==> config.mk <==
export PLATFORM = ihp-sg13g2
export DESIGN_NAME = clk_ctrl_1hz
export DESIGN_NICKNAME = d
export VERILOG_FILES = /design/src/rtl/clk_ctrl_1hz.sv
export SDC_FILE = /design/constraint.sdc
export NUM_CORES = 1
export LEC_CHECK = 0
export BUFFER_PORTS_ARGS = -buffer_cell sg13g2_buf_2
export CAP_MARGIN = 20
export CORE_MARGIN = 20
export CORE_UTILIZATION = 42
export DETAILED_ROUTE_END_ITERATION = 8
export GPL_ROUTABILITY_DRIVEN = 0
export RECOVER_POWER = 25
export SETUP_SLACK_MARGIN = 0.1
export SLEW_MARGIN = 40
export SYNTH_ARGS = -nofsm -noshare
export SYNTH_HDL_FRONTEND = slang
export SYNTH_SLANG_ARGS = --single-unit
==> constraint.sdc <==
create_clock -name clk -period 1.5 [get_ports clk]
set_clock_uncertainty 0.1 [all_clocks]
set_input_delay 0.075 -clock clk [delete_from_list [all_inputs] [get_ports clk]]
set_output_delay 0.075 -clock clk [all_outputs]
set_load 0.05 [all_outputs]
==> src/rtl/clk_ctrl_1hz.sv <==
// clk_ctrl_1hz: clock/timer front end.
// Turns the system clock and two raw active-low buttons into the controls the
// seconds counter uses: clk_1hz_s and tick_1hz from a programmable divider, a
// stop level from a RUN/HALT toggle FSM, and adjust_clk pulses while halted.
// Each button passes through a 2-flop synchroniser and a counter debouncer.
// Optional build macro: AUTO_REPEAT_EN adds auto-repeat of adjust_clk while
// the adjust button is held in HALT.
module clk_ctrl_1hz #(
   parameter int unsigned HALF_PERIOD   = 25000000,
   parameter int unsigned DB_CYCLES     = 1000000,
   parameter int unsigned REPEAT_DELAY  = 25000000,
   parameter int unsigned REPEAT_PERIOD = 5000000
) (
   input  logic clk,
   input  logic rst,
   input  logic btn_stop_n,
   input  logic btn_adj_n,
   output logic clk_1hz_s,
   output logic tick_1hz,
   output logic stop,
   output logic adjust_clk
);

   localparam int unsigned HP_W = (HALF_PERIOD > 1) ? $clog2(HALF_PERIOD) : 1;
   localparam int unsigned DB_W = (DB_CYCLES > 1) ? $clog2(DB_CYCLES) : 1;
   localparam int unsigned BTN_STOP = 0;
   localparam int unsigned BTN_ADJ  = 1;

   typedef enum logic {RUN = 1'b0, HALT = 1'b1} state_e;

   state_e          state_q, state_d;
   logic [HP_W-1:0] div_cnt_q, div_cnt_d;
   logic            clk_1hz_q, clk_1hz_d;
   logic            tick_q, tick_d;
   logic            adj_q, adj_d;

   // Per-button pipeline, index BTN_STOP / BTN_ADJ; 1 = released.
   logic [1:0]      raw;
   logic [1:0]      s1_q, s1_d;
   logic [1:0]      s2_q, s2_d;
   logic [1:0]      stable_q, stable_d;
   logic [1:0]      prev_q, prev_d;
   logic [DB_W-1:0] db_cnt_q [2];
   logic [DB_W-1:0] db_cnt_d [2];
   logic [1:0]      press;

   assign raw   = {btn_adj_n, btn_stop_n};
   assign press = ~stable_q & prev_q;

   // Synchronise and debounce both buttons; a change is accepted only after
   // DB_CYCLES consecutive edges of disagreement with the stable level.
   always_comb begin
      s1_d     = raw;
      s2_d     = s1_q;
      prev_d   = stable_q;
      stable_d = stable_q;
      for (int unsigned i = 0; i < 2; i++) begin
         db_cnt_d[i] = '0;
         if (s2_q[i] != stable_q[i]) begin
            if (db_cnt_q[i] == DB_W'(DB_CYCLES - 1)) begin
               stable_d[i] = s2_q[i];
            end else begin
               db_cnt_d[i] = db_cnt_q[i] + 1'b1;
            end
         end
      end
   end

`ifdef AUTO_REPEAT_EN
   localparam int unsigned RD_W  = (REPEAT_DELAY > 1) ? $clog2(REPEAT_DELAY) : 1;
   localparam int unsigned RP_W  = (REPEAT_PERIOD > 1) ? $clog2(REPEAT_PERIOD) : 1;
   localparam int unsigned REP_W = (RD_W > RP_W) ? RD_W : RP_W;

   logic             rep_on_q, rep_on_d;
   logic             rep_first_q, rep_first_d;
   logic [REP_W-1:0] rep_cnt_q, rep_cnt_d;
`else
   // Repeat timing is inert in this build; the parameters remain so that
   // existing overrides still elaborate.
   if ((REPEAT_DELAY == 0) && (REPEAT_PERIOD == 0)) begin : g_no_repeat
   end
`endif

   // Next-state logic: stop toggle, divider, tick and adjust pulse generation.
   always_comb begin
      state_d   = state_q;
      div_cnt_d = div_cnt_q;
      clk_1hz_d = clk_1hz_q;
      tick_d    = 1'b0;

      if (press[BTN_STOP]) begin
         state_d = (state_q == RUN) ? HALT : RUN;
      end

      if (state_q == RUN) begin
         if (div_cnt_q == HP_W'(HALF_PERIOD - 1)) begin
            div_cnt_d = '0;
            clk_1hz_d = ~clk_1hz_q;
            tick_d    = ~clk_1hz_q;
         end else begin
            div_cnt_d = div_cnt_q + 1'b1;
         end
      end

      // Adjust is gated by the pre-toggle state.
      adj_d = press[BTN_ADJ] && (state_q == HALT);

`ifdef AUTO_REPEAT_EN
      rep_on_d    = 1'b0;
      rep_first_d = rep_first_q;
      rep_cnt_d   = '0;
      if (adj_d) begin
         rep_on_d    = 1'b1;
         rep_first_d = 1'b1;
      end else if (rep_on_q && (state_q == HALT) && !press[BTN_STOP] &&
                   !stable_q[BTN_ADJ]) begin
         rep_on_d = 1'b1;
         if (rep_first_q ? (rep_cnt_q == REP_W'(REPEAT_DELAY - 1))
                         : (rep_cnt_q == REP_W'(REPEAT_PERIOD - 1))) begin
            adj_d       = 1'b1;
            rep_first_d = 1'b0;
         end else begin
            rep_cnt_d = rep_cnt_q + 1'b1;
         end
      end
`endif
   end

   // State registers with synchronous active-low reset.
   always_ff @(posedge clk) begin
      if (!rst) begin
         state_q     <= RUN;
         div_cnt_q   <= '0;
         clk_1hz_q   <= 1'b0;
         tick_q      <= 1'b0;
         adj_q       <= 1'b0;
         s1_q        <= '1;
         s2_q        <= '1;
         stable_q    <= '1;
         prev_q      <= '1;
         db_cnt_q[0] <= '0;
         db_cnt_q[1] <= '0;
`ifdef AUTO_REPEAT_EN
         rep_on_q    <= 1'b0;
         rep_first_q <= 1'b0;
         rep_cnt_q   <= '0;
`endif
      end else begin
         state_q     <= state_d;
         div_cnt_q   <= div_cnt_d;
         clk_1hz_q   <= clk_1hz_d;
         tick_q      <= tick_d;
         adj_q       <= adj_d;
         s1_q        <= s1_d;
         s2_q        <= s2_d;
         stable_q    <= stable_d;
         prev_q      <= prev_d;
         db_cnt_q[0] <= db_cnt_d[0];
         db_cnt_q[1] <= db_cnt_d[1];
`ifdef AUTO_REPEAT_EN
         rep_on_q    <= rep_on_d;
         rep_first_q <= rep_first_d;
         rep_cnt_q   <= rep_cnt_d;
`endif
      end
   end

   assign clk_1hz_s  = clk_1hz_q;
   assign tick_1hz   = tick_q;
   assign stop       = (state_q == HALT);
   assign adjust_clk = adj_q;

endmodule

==> ihp-sg13g2_excerpts/config.mk <==
# From ihp-sg13g2/config.mk (excerpt)
# A value set with ?= is a default, which the design's own settings replace.
export DONT_USE_CELLS += \
sg13g2_lgcp_1 \
sg13g2_sighold \
sg13g2_slgcp_1 \
sg13g2_dfrbp_2
export IO_PLACER_V ?= Metal2
export IO_PLACER_H ?= Metal3
export MIN_ROUTING_LAYER    ?= Metal2
export MAX_ROUTING_LAYER    ?= Metal5
==> ihp-sg13g2_excerpts/tech.lef <==
# From ihp-sg13g2/lef/sg13g2_tech.lef (excerpt)
LAYER Metal1
  TYPE ROUTING ;
  DIRECTION HORIZONTAL ;
  PITCH 0.42 ;
  WIDTH 0.16 ;
END Metal1
LAYER Metal2
  TYPE ROUTING ;
  DIRECTION VERTICAL ;
  PITCH 0.48 ;
  WIDTH 0.20 ;
END Metal2
LAYER Metal3
  TYPE ROUTING ;
  DIRECTION HORIZONTAL ;
  PITCH 0.42 ;
  WIDTH 0.20 ;
END Metal3
LAYER Metal4
  TYPE ROUTING ;
  DIRECTION VERTICAL ;
  PITCH 0.48 ;
  WIDTH 0.20 ;
END Metal4
LAYER Metal5
  TYPE ROUTING ;
  DIRECTION HORIZONTAL ;
  PITCH 0.42 ;
  WIDTH 0.20 ;
END Metal5
# From ihp-sg13g2/lef/sg13g2_stdcell.lef (excerpt)
SITE CoreSite
  CLASS CORE ;
  SIZE 0.48 BY 3.78 ;
END CoreSite
==> ihp-sg13g2_excerpts/setRC.tcl <==
# From ihp-sg13g2/setRC.tcl (excerpt)
# kohm/um and pF/um, for estimates until the routed wires are extracted.
set_layer_rc -layer Metal2 -resistance 2.53519E-03 -capacitance 1.69121E-04
set_layer_rc -layer Metal3 -resistance 1.54329E-03 -capacitance 1.82832E-04
set_layer_rc -layer Metal4 -resistance 6.31424E-04 -capacitance 1.66454E-04
set_layer_rc -layer Metal5 -resistance 6.84051E-04 -capacitance 8.57431E-05
set_wire_rc -signal -resistance 2.07259E-03 -capacitance 1.73072E-04
set_wire_rc -clock -resistance 2.48603E-03 -capacitance 1.44812E-04
==> ihp-sg13g2_excerpts/cells.lib <==
/* Excerpt of the cell library that the flow read, with its values unchanged. Cells: for some kinds
   of gate, the type with the most instances after synthesis. Some cells of the worst setup path
   after synthesis are included. Some of that path's arcs have their delay table, with only the
   index points near the path's slews and loads. Of an arc's conditions, only those that set its
   delay on the path are kept. Further tables are examples, with their first few index points only.
   Other cells, attributes and tables are omitted. */
/* ihp-sg13g2/lib/sg13g2_stdcell_typ_1p20V_25C.lib */
library (sg13g2_stdcell_typ_1p20V_25C) {
  delay_model : table_lookup;
  capacitive_load_unit (1,pf);
  leakage_power_unit : "1pW";
  time_unit : "1ns";
  voltage_unit : "1V";
  input_threshold_pct_fall : 50;
  input_threshold_pct_rise : 50;
  nom_temperature : 25;
  nom_voltage : 1.2;
  output_threshold_pct_fall : 50;
  output_threshold_pct_rise : 50;
  slew_lower_threshold_pct_fall : 20;
  slew_lower_threshold_pct_rise : 20;
  slew_upper_threshold_pct_fall : 80;
  slew_upper_threshold_pct_rise : 80;
  operating_conditions (sg13g2_stdcell_typ_1p20V_25C) {
    process : 1;
    temperature : 25;
    voltage : 1.2;
  }
  lu_table_template (TIMING_DELAY_7x7ds1) {
    variable_1 : input_net_transition;
    variable_2 : total_output_net_capacitance;
  }
  power_lut_template (passive_POWER_7x1ds1) {
    variable_1 : input_transition_time;
  }
  cell (sg13g2_buf_4) {
    area : 14.5152;
    pin (X) {
      direction : "output";
      function : "A";
      timing () {
        related_pin : "A";
        timing_sense : positive_unate;
        timing_type : combinational;
        cell_fall (TIMING_DELAY_7x7ds1) {
          index_1 ("0.0186, 0.0966, 0.174");
          index_2 ("0.001, 0.0936, 0.156");
          values ( \
            "0.0624446, 0.126646, 0.162059", \
            "0.0998451, 0.165055, 0.200625", \
            "0.124525, 0.191821, 0.227359" \
          );
        }
      }
    }
    pin (A) {
      direction : "input";
      capacitance : 0.00370215;
    }
  }
  cell (sg13g2_dfrbpq_1) {
    area : 48.9888;
    cell_leakage_power : 510.516;
    pin (Q) {
      direction : "output";
      function : "IQ";
      timing () {
        related_pin : "CLK";
        timing_sense : non_unate;
        timing_type : rising_edge;
        cell_fall (TIMING_DELAY_7x7ds1) {
          index_1 ("0.0186, 0.0966");
          index_2 ("0.039, 0.0648, 0.108");
          values ( \
            "0.243731, 0.300859, 0.396453", \
            "0.281603, 0.338701, 0.434144" \
          );
        }
      }
    }
    pin (CLK) {
      direction : "input";
      capacitance : 0.00276968;
      internal_power () {
        rise_power (passive_POWER_7x1ds1) {
          index_1 ("0.0186, 0.0966");
          values ( \
            "0.0110468, 0.0106605" \
          );
        }
      }
    }
    pin (D) {
      direction : "input";
      capacitance : 0.00141962;
    }
    pin (RESET_B) {
      direction : "input";
      capacitance : 0.00508666;
    }
    ff (IQ,IQN) {
      clear : "RESET_B'";
      clocked_on : "CLK";
      next_state : "D";
    }
  }
  cell (sg13g2_nand3_1) {
    area : 9.072;
    cell_leakage_power : 87.1848;
    pin (Y) {
      direction : "output";
      function : "!(A*B*C)";
    }
    pin (A) {
      direction : "input";
      capacitance : 0.00287977;
    }
    pin (B) {
      direction : "input";
      capacitance : 0.00300949;
    }
    pin (C) {
      direction : "input";
      capacitance : 0.00297917;
    }
  }
  cell (sg13g2_nand4_1) {
    area : 10.8864;
    pin (Y) {
      direction : "output";
      function : "!(A*B*C*D)";
      timing () {
        related_pin : "D";
        timing_sense : negative_unate;
        timing_type : combinational;
        cell_fall (TIMING_DELAY_7x7ds1) {
          index_1 ("0.0966, 0.174, 0.3294");
          index_2 ("0.001, 0.0234");
          values ( \
            "0.108794, 0.289985", \
            "0.1265, 0.313436", \
            "0.15249, 0.354015" \
          );
        }
      }
    }
    pin (A) {
      direction : "input";
      capacitance : 0.00287103;
    }
    pin (B) {
      direction : "input";
      capacitance : 0.00301034;
    }
    pin (C) {
      direction : "input";
      capacitance : 0.00302907;
    }
    pin (D) {
      direction : "input";
      capacitance : 0.00299934;
    }
  }
  cell (sg13g2_nor2_1) {
    area : 7.2576;
    cell_leakage_power : 82.9235;
    pin (Y) {
      direction : "output";
      function : "!(A+B)";
    }
    pin (A) {
      direction : "input";
      capacitance : 0.00304068;
    }
    pin (B) {
      direction : "input";
      capacitance : 0.00291906;
    }
  }
  cell (sg13g2_nor4_2) {
    area : 21.7728;
    pin (Y) {
      direction : "output";
      function : "!(A+B+C+D)";
      timing () {
        related_pin : "B";
        timing_sense : negative_unate;
        timing_type : combinational;
        cell_rise (TIMING_DELAY_7x7ds1) {
          index_1 ("0.0186, 0.0966, 0.174");
          index_2 ("0.001, 0.0468, 0.078");
          values ( \
            "0.106402, 0.381209, 0.565723", \
            "0.131772, 0.407908, 0.592791", \
            "0.148284, 0.429142, 0.614416" \
          );
        }
      }
    }
    pin (A) {
      direction : "input";
      capacitance : 0.00575888;
    }
    pin (B) {
      direction : "input";
      capacitance : 0.00571716;
    }
    pin (C) {
      direction : "input";
      capacitance : 0.00567206;
    }
    pin (D) {
      direction : "input";
      capacitance : 0.00553397;
    }
  }
  cell (sg13g2_xor2_1) {
    area : 14.5152;
    cell_leakage_power : 184.817;
    pin (X) {
      direction : "output";
      function : "(A^B)";
      timing () {
        related_pin : "B";
        timing_sense : positive_unate;
        timing_type : combinational;
        when : "!A";
        cell_fall (TIMING_DELAY_7x7ds1) {
          index_1 ("0.0966, 0.174, 0.3294");
          index_2 ("0.001, 0.0234");
          values ( \
            "0.112178, 0.174534", \
            "0.133433, 0.197358", \
            "0.163567, 0.230612" \
          );
        }
      }
    }
    pin (A) {
      direction : "input";
      capacitance : 0.00574527;
    }
    pin (B) {
      direction : "input";
      capacitance : 0.00513561;
    }
  }
}
==> The excerpt's cells in the synthesized netlist <==
{ "synth_cell_usage": {"columns": ["lib_cell", "count", "total_area_um2"], "rows": [
  ["dfrbpq_1", 77, 3772.1],
  ["nor2_1", 64, 464.5],
  ["xor2_1", 39, 566.1],
  ["nand3_1", 22, 199.6],
  ["nand4_1", 21, 228.6],
  ["nor4_2", 4, 87.1],
  ["buf_4", 1, 14.5],
  ["types not in the excerpt (25)", 127, 1382.6],
  ["all cells", 355, 6715.1]
]} }

==> Worst setup path after synthesis, arc by arc <==
No wires, ideal clock.
{ "synth_path_start": {"kind": "register to register", "launch_clk_at_ns": 0.0000} }
{ "synth_path_arcs": {"columns": ["lib_cell", "pins", "edge_in_out", "input_transition_ns", "load_cap_pF", "arc_delay_ns", "out_arrival_ns"], "rows": [
  ["dfrbpq_1", "CLK->Q", "rise->fall", 0.0000, 0.0657, 0.2938, 0.2938],
  ["nand3b_1", "A_N->Y", "fall->fall", 0.2047, 0.0036, 0.1483, 0.4422],
  ["buf_4", "A->X", "fall->fall", 0.0605, 0.0245, 0.0990, 0.5412],
  ["nor4_2", "B->Y", "fall->rise", 0.0348, 0.0237, 0.2483, 0.7894],
  ["nand4_1", "D->Y", "rise->fall", 0.2664, 0.0050, 0.1774, 0.9668],
  ["xor2_1", "B->X", "fall->fall", 0.1081, 0.0055, 0.1278, 1.0946],
  ["nor2_2", "B->Y", "fall->rise", 0.0670, 0.0014, 0.0452, 1.1398]
]} }
{ "synth_capture": {"arrival_time_ns": 1.1398, "required_time_ns": 1.2793, "path_slack_ns": 0.1395} }

==> impl_metrics.toml <==
[pwr]
peakVddDrop_v = 0.00676
p_per_area_mw_per_mm2 = 521
p_leak_nw = 486
finalPower_mw = 4.18

[die]
start_util_pct = 44.0
dieWidth_um = 166
nWellTaps = 0
num_rows = 32
core_mm2 = 0.0153
die_height_um = 166
pin_count = 8
die_area_mm2 = 0.0277

[cells_and_area]
final_layout_size_suffix_gt1_share_pct = 8.50
post-route-util_pct = 52.5
fin_cells = 494
syn_to_final_growth_pct = 19.3
nets = 497
antenna_cells = 0
finalInstanceArea_mm2 = 0.00801

[timing]
rsz0062_at_grt = "yes"
fmax_mhz = 736
drv_fanout = 1
setup_tns_ns = 0
fin_hold_ws_ns = 0.162
finalHoldViolCount = 0
relSlewSlack_pct = 88.6
worst_pin_slew_ns = 0.285
period_share_pct = 90.5
layout_setup_ws_ns = 0.142
setup_viol = 0
finalMaxSlewViolations = 0
finalWorstPathRequiredPeriod_ns = 1.36

[placed_design]
dp_hpwl_um = 6190
dp.cells = 450
pre_cts_slack_ns = 0.0566
port_buffers = 7
place_area_mm2 = 0.00736

[status]
violations = "fanout limit"
status = "finished with violations"

[drt]
highest_layer = "Metal4"
wl_metal4_um = 45
num_vias = 2515
wl_metal2_um = 4800
drc = 0
avgRoutedWirePerCell_um = 17.2
drt_iter0_drc = 119
routed_via_density = 5.09
drtPass1Iterations = 4
wl_um = 8480
wl_metal3_um = 3640
ant_nets = 0

[worst_setup_path]
critical-path-top-delay-family = "simple AND/OR/NAND/NOR gates"
ff2ff_path_depth = 6
critPathArrivalTime_ns = 1.46
cpMaxStageDelayCell = "dfrbpq_1"
start_kind = "register"
crit_path_max_fanout = 5
critPathMaxStageDelay_ns = 0.23
cp_cell_sequence = "and4_1 -> buf_1 -> and3_1 -> nand3_1 -> or3_1 -> a21oi_1"
cp.depth = 6
path_class = "register to register"
crit_required_ns = 1.61
path_buf_inv = 1
crit_path_end_kind = "register"

[grt]
grt_usage_pct = 4.35
antenna_found_initial = 0
grt_pass1_vias = 2529
grt_pass1_wl_um = 14200
overflow = 0
grt_max_degree = 17

[clock_tree]
clock-root-buffer = "buf_4"
cts_buffer_depth = 2
clock-sinks = 77
cts_buffers = 17
clk_pin_slew_ns = 0.03
cts_tree = "built"
htreeDepth = 4
clock_latency_ns = 0.33

[synth]
synthDistinctLibCells = 32
ys.flop_type = "dfrbpq_1"
synth_seq_cells = 77
syn_avg_cell_area_um2 = 18.9
synth_area_mm2 = 0.00672
seq_area_frac_synth_pct = 56.2
syn_inst = 355
yosys.area.top_type = "dfrbpq_1"
synth.top_cell.area_share_pct = 56.2
synth_area_leaders = "dfrbpq_1 (56%), xor2_1 (8.4%), nor2_1 (6.9%)"
yosys_warnings = 1

[worst_hold_path]
hp-class = "register to register"
hold_depth = 2

[run]
drv_cap = 0
worst paths after layout:
| check | from | end | slack [ns] |
|---|---|---|---|
| setup reg to reg | db_cnt_q[0][0] | db_cnt_q[0][15] | 0.14 |
| hold reg to reg | prev_q[1] | adjust_clk | 0.16 |
| setup / recovery | db_cnt_q[0][0] | db_cnt_q[0][15] | 0.14 |
| hold / removal | prev_q[1] | adjust_clk | 0.16 |
cells in the mapped netlist, types with 6 or more instances:
cell type  count
nor3_1         8
nand2_1       20
nor2_1        64
xnor2_1       23
xor2_1        39
nand3_1       22
nor2b_1        6
dfrbpq_1      77
and2_1         6
nand2b_1      12
nand4_1       21
layout make-up:
class	count	area [um^2]
Clock inverter	3	16.3
Timing Repair Buffer	52	455
Inverter	5	27.2
Sequential cell	77	3770
Clock buffer	17	392
Multi-Input combinational cell	263	2790
Fill cell	859	7260
Tie cell	77	559
power by group:
group / internal (mW) / switching, mW
registers: 2.77 / 0.00585
logic: 0.0279 / 0.0523
clock network: 0.808 / 0.509
total: 3.61 / 0.567
routing by layer:
metal | GRT usage (%) | vias up
Metal5 | 0 | -
Metal4 | 0 | 0
Metal3 | 7.00 | 11
Metal2 | 10.8 | 1045
Metal1 | - | 1459
layout by cell type, fill, tap and decap left out, drive strengths merged, types with 3 or more instances in the layout:
master / instances
nor4: 8
nand2b: 12
and4: 5
and3: 4
xnor2: 23
xor2: 39
nand4: 21
or2: 3
buf: 64
nor2b: 6
dlygate4sd3: 5
tiehi: 77
inv: 8
nand3b: 4
and2: 6
a21oi: 4
nor2: 66
nand2: 21
dfrbpq: 77
nor3: 11
nand3: 22
or3: 3
sequential cells by signal, summed over array words and instances, names as in the netlist:
name and flops:
adjust_clk 1, clk_1hz_s 1, db_cnt_q 40, div_cnt_q 25, prev_d 2, prev_q 2
s1_q 2, s2_q 2, stop 1, tick_1hz 1
repair_timing:
action                                  in CTS  in global routing
hold endpoints to repair                    14                  0
endpoints found under the setup margin      20                 47
gates resized for setup                      2                  7
pin swaps                                    3                  8
setup buffers                                1                 18
hold buffers                                 5                  0
worst min-delay path: cells and delay by family (launching register included):
family           cells  cell delay (ns)
flip-flops           1             0.17
AND/OR/NAND/NOR      2             0.07
cells by family (layout without fill, tap and decap cells):
| kind of cell | Yosys count | count (layout) | share of synthesized area (%) |
|---|---|---|---|
| xor+xnor | 62 | 62 | 13.4 |
| other cells | 1 | 77 | 0.108 |
| buf+inv | 14 | 77 | 2.27 |
| simple gates | 194 | 194 | 27.0 |
| mux | 1 | 1 | 0.270 |
| flops | 77 | 77 | 56.2 |
| compound gates | 6 | 6 | 0.811 |
Power figures use the tool's default switching activity.
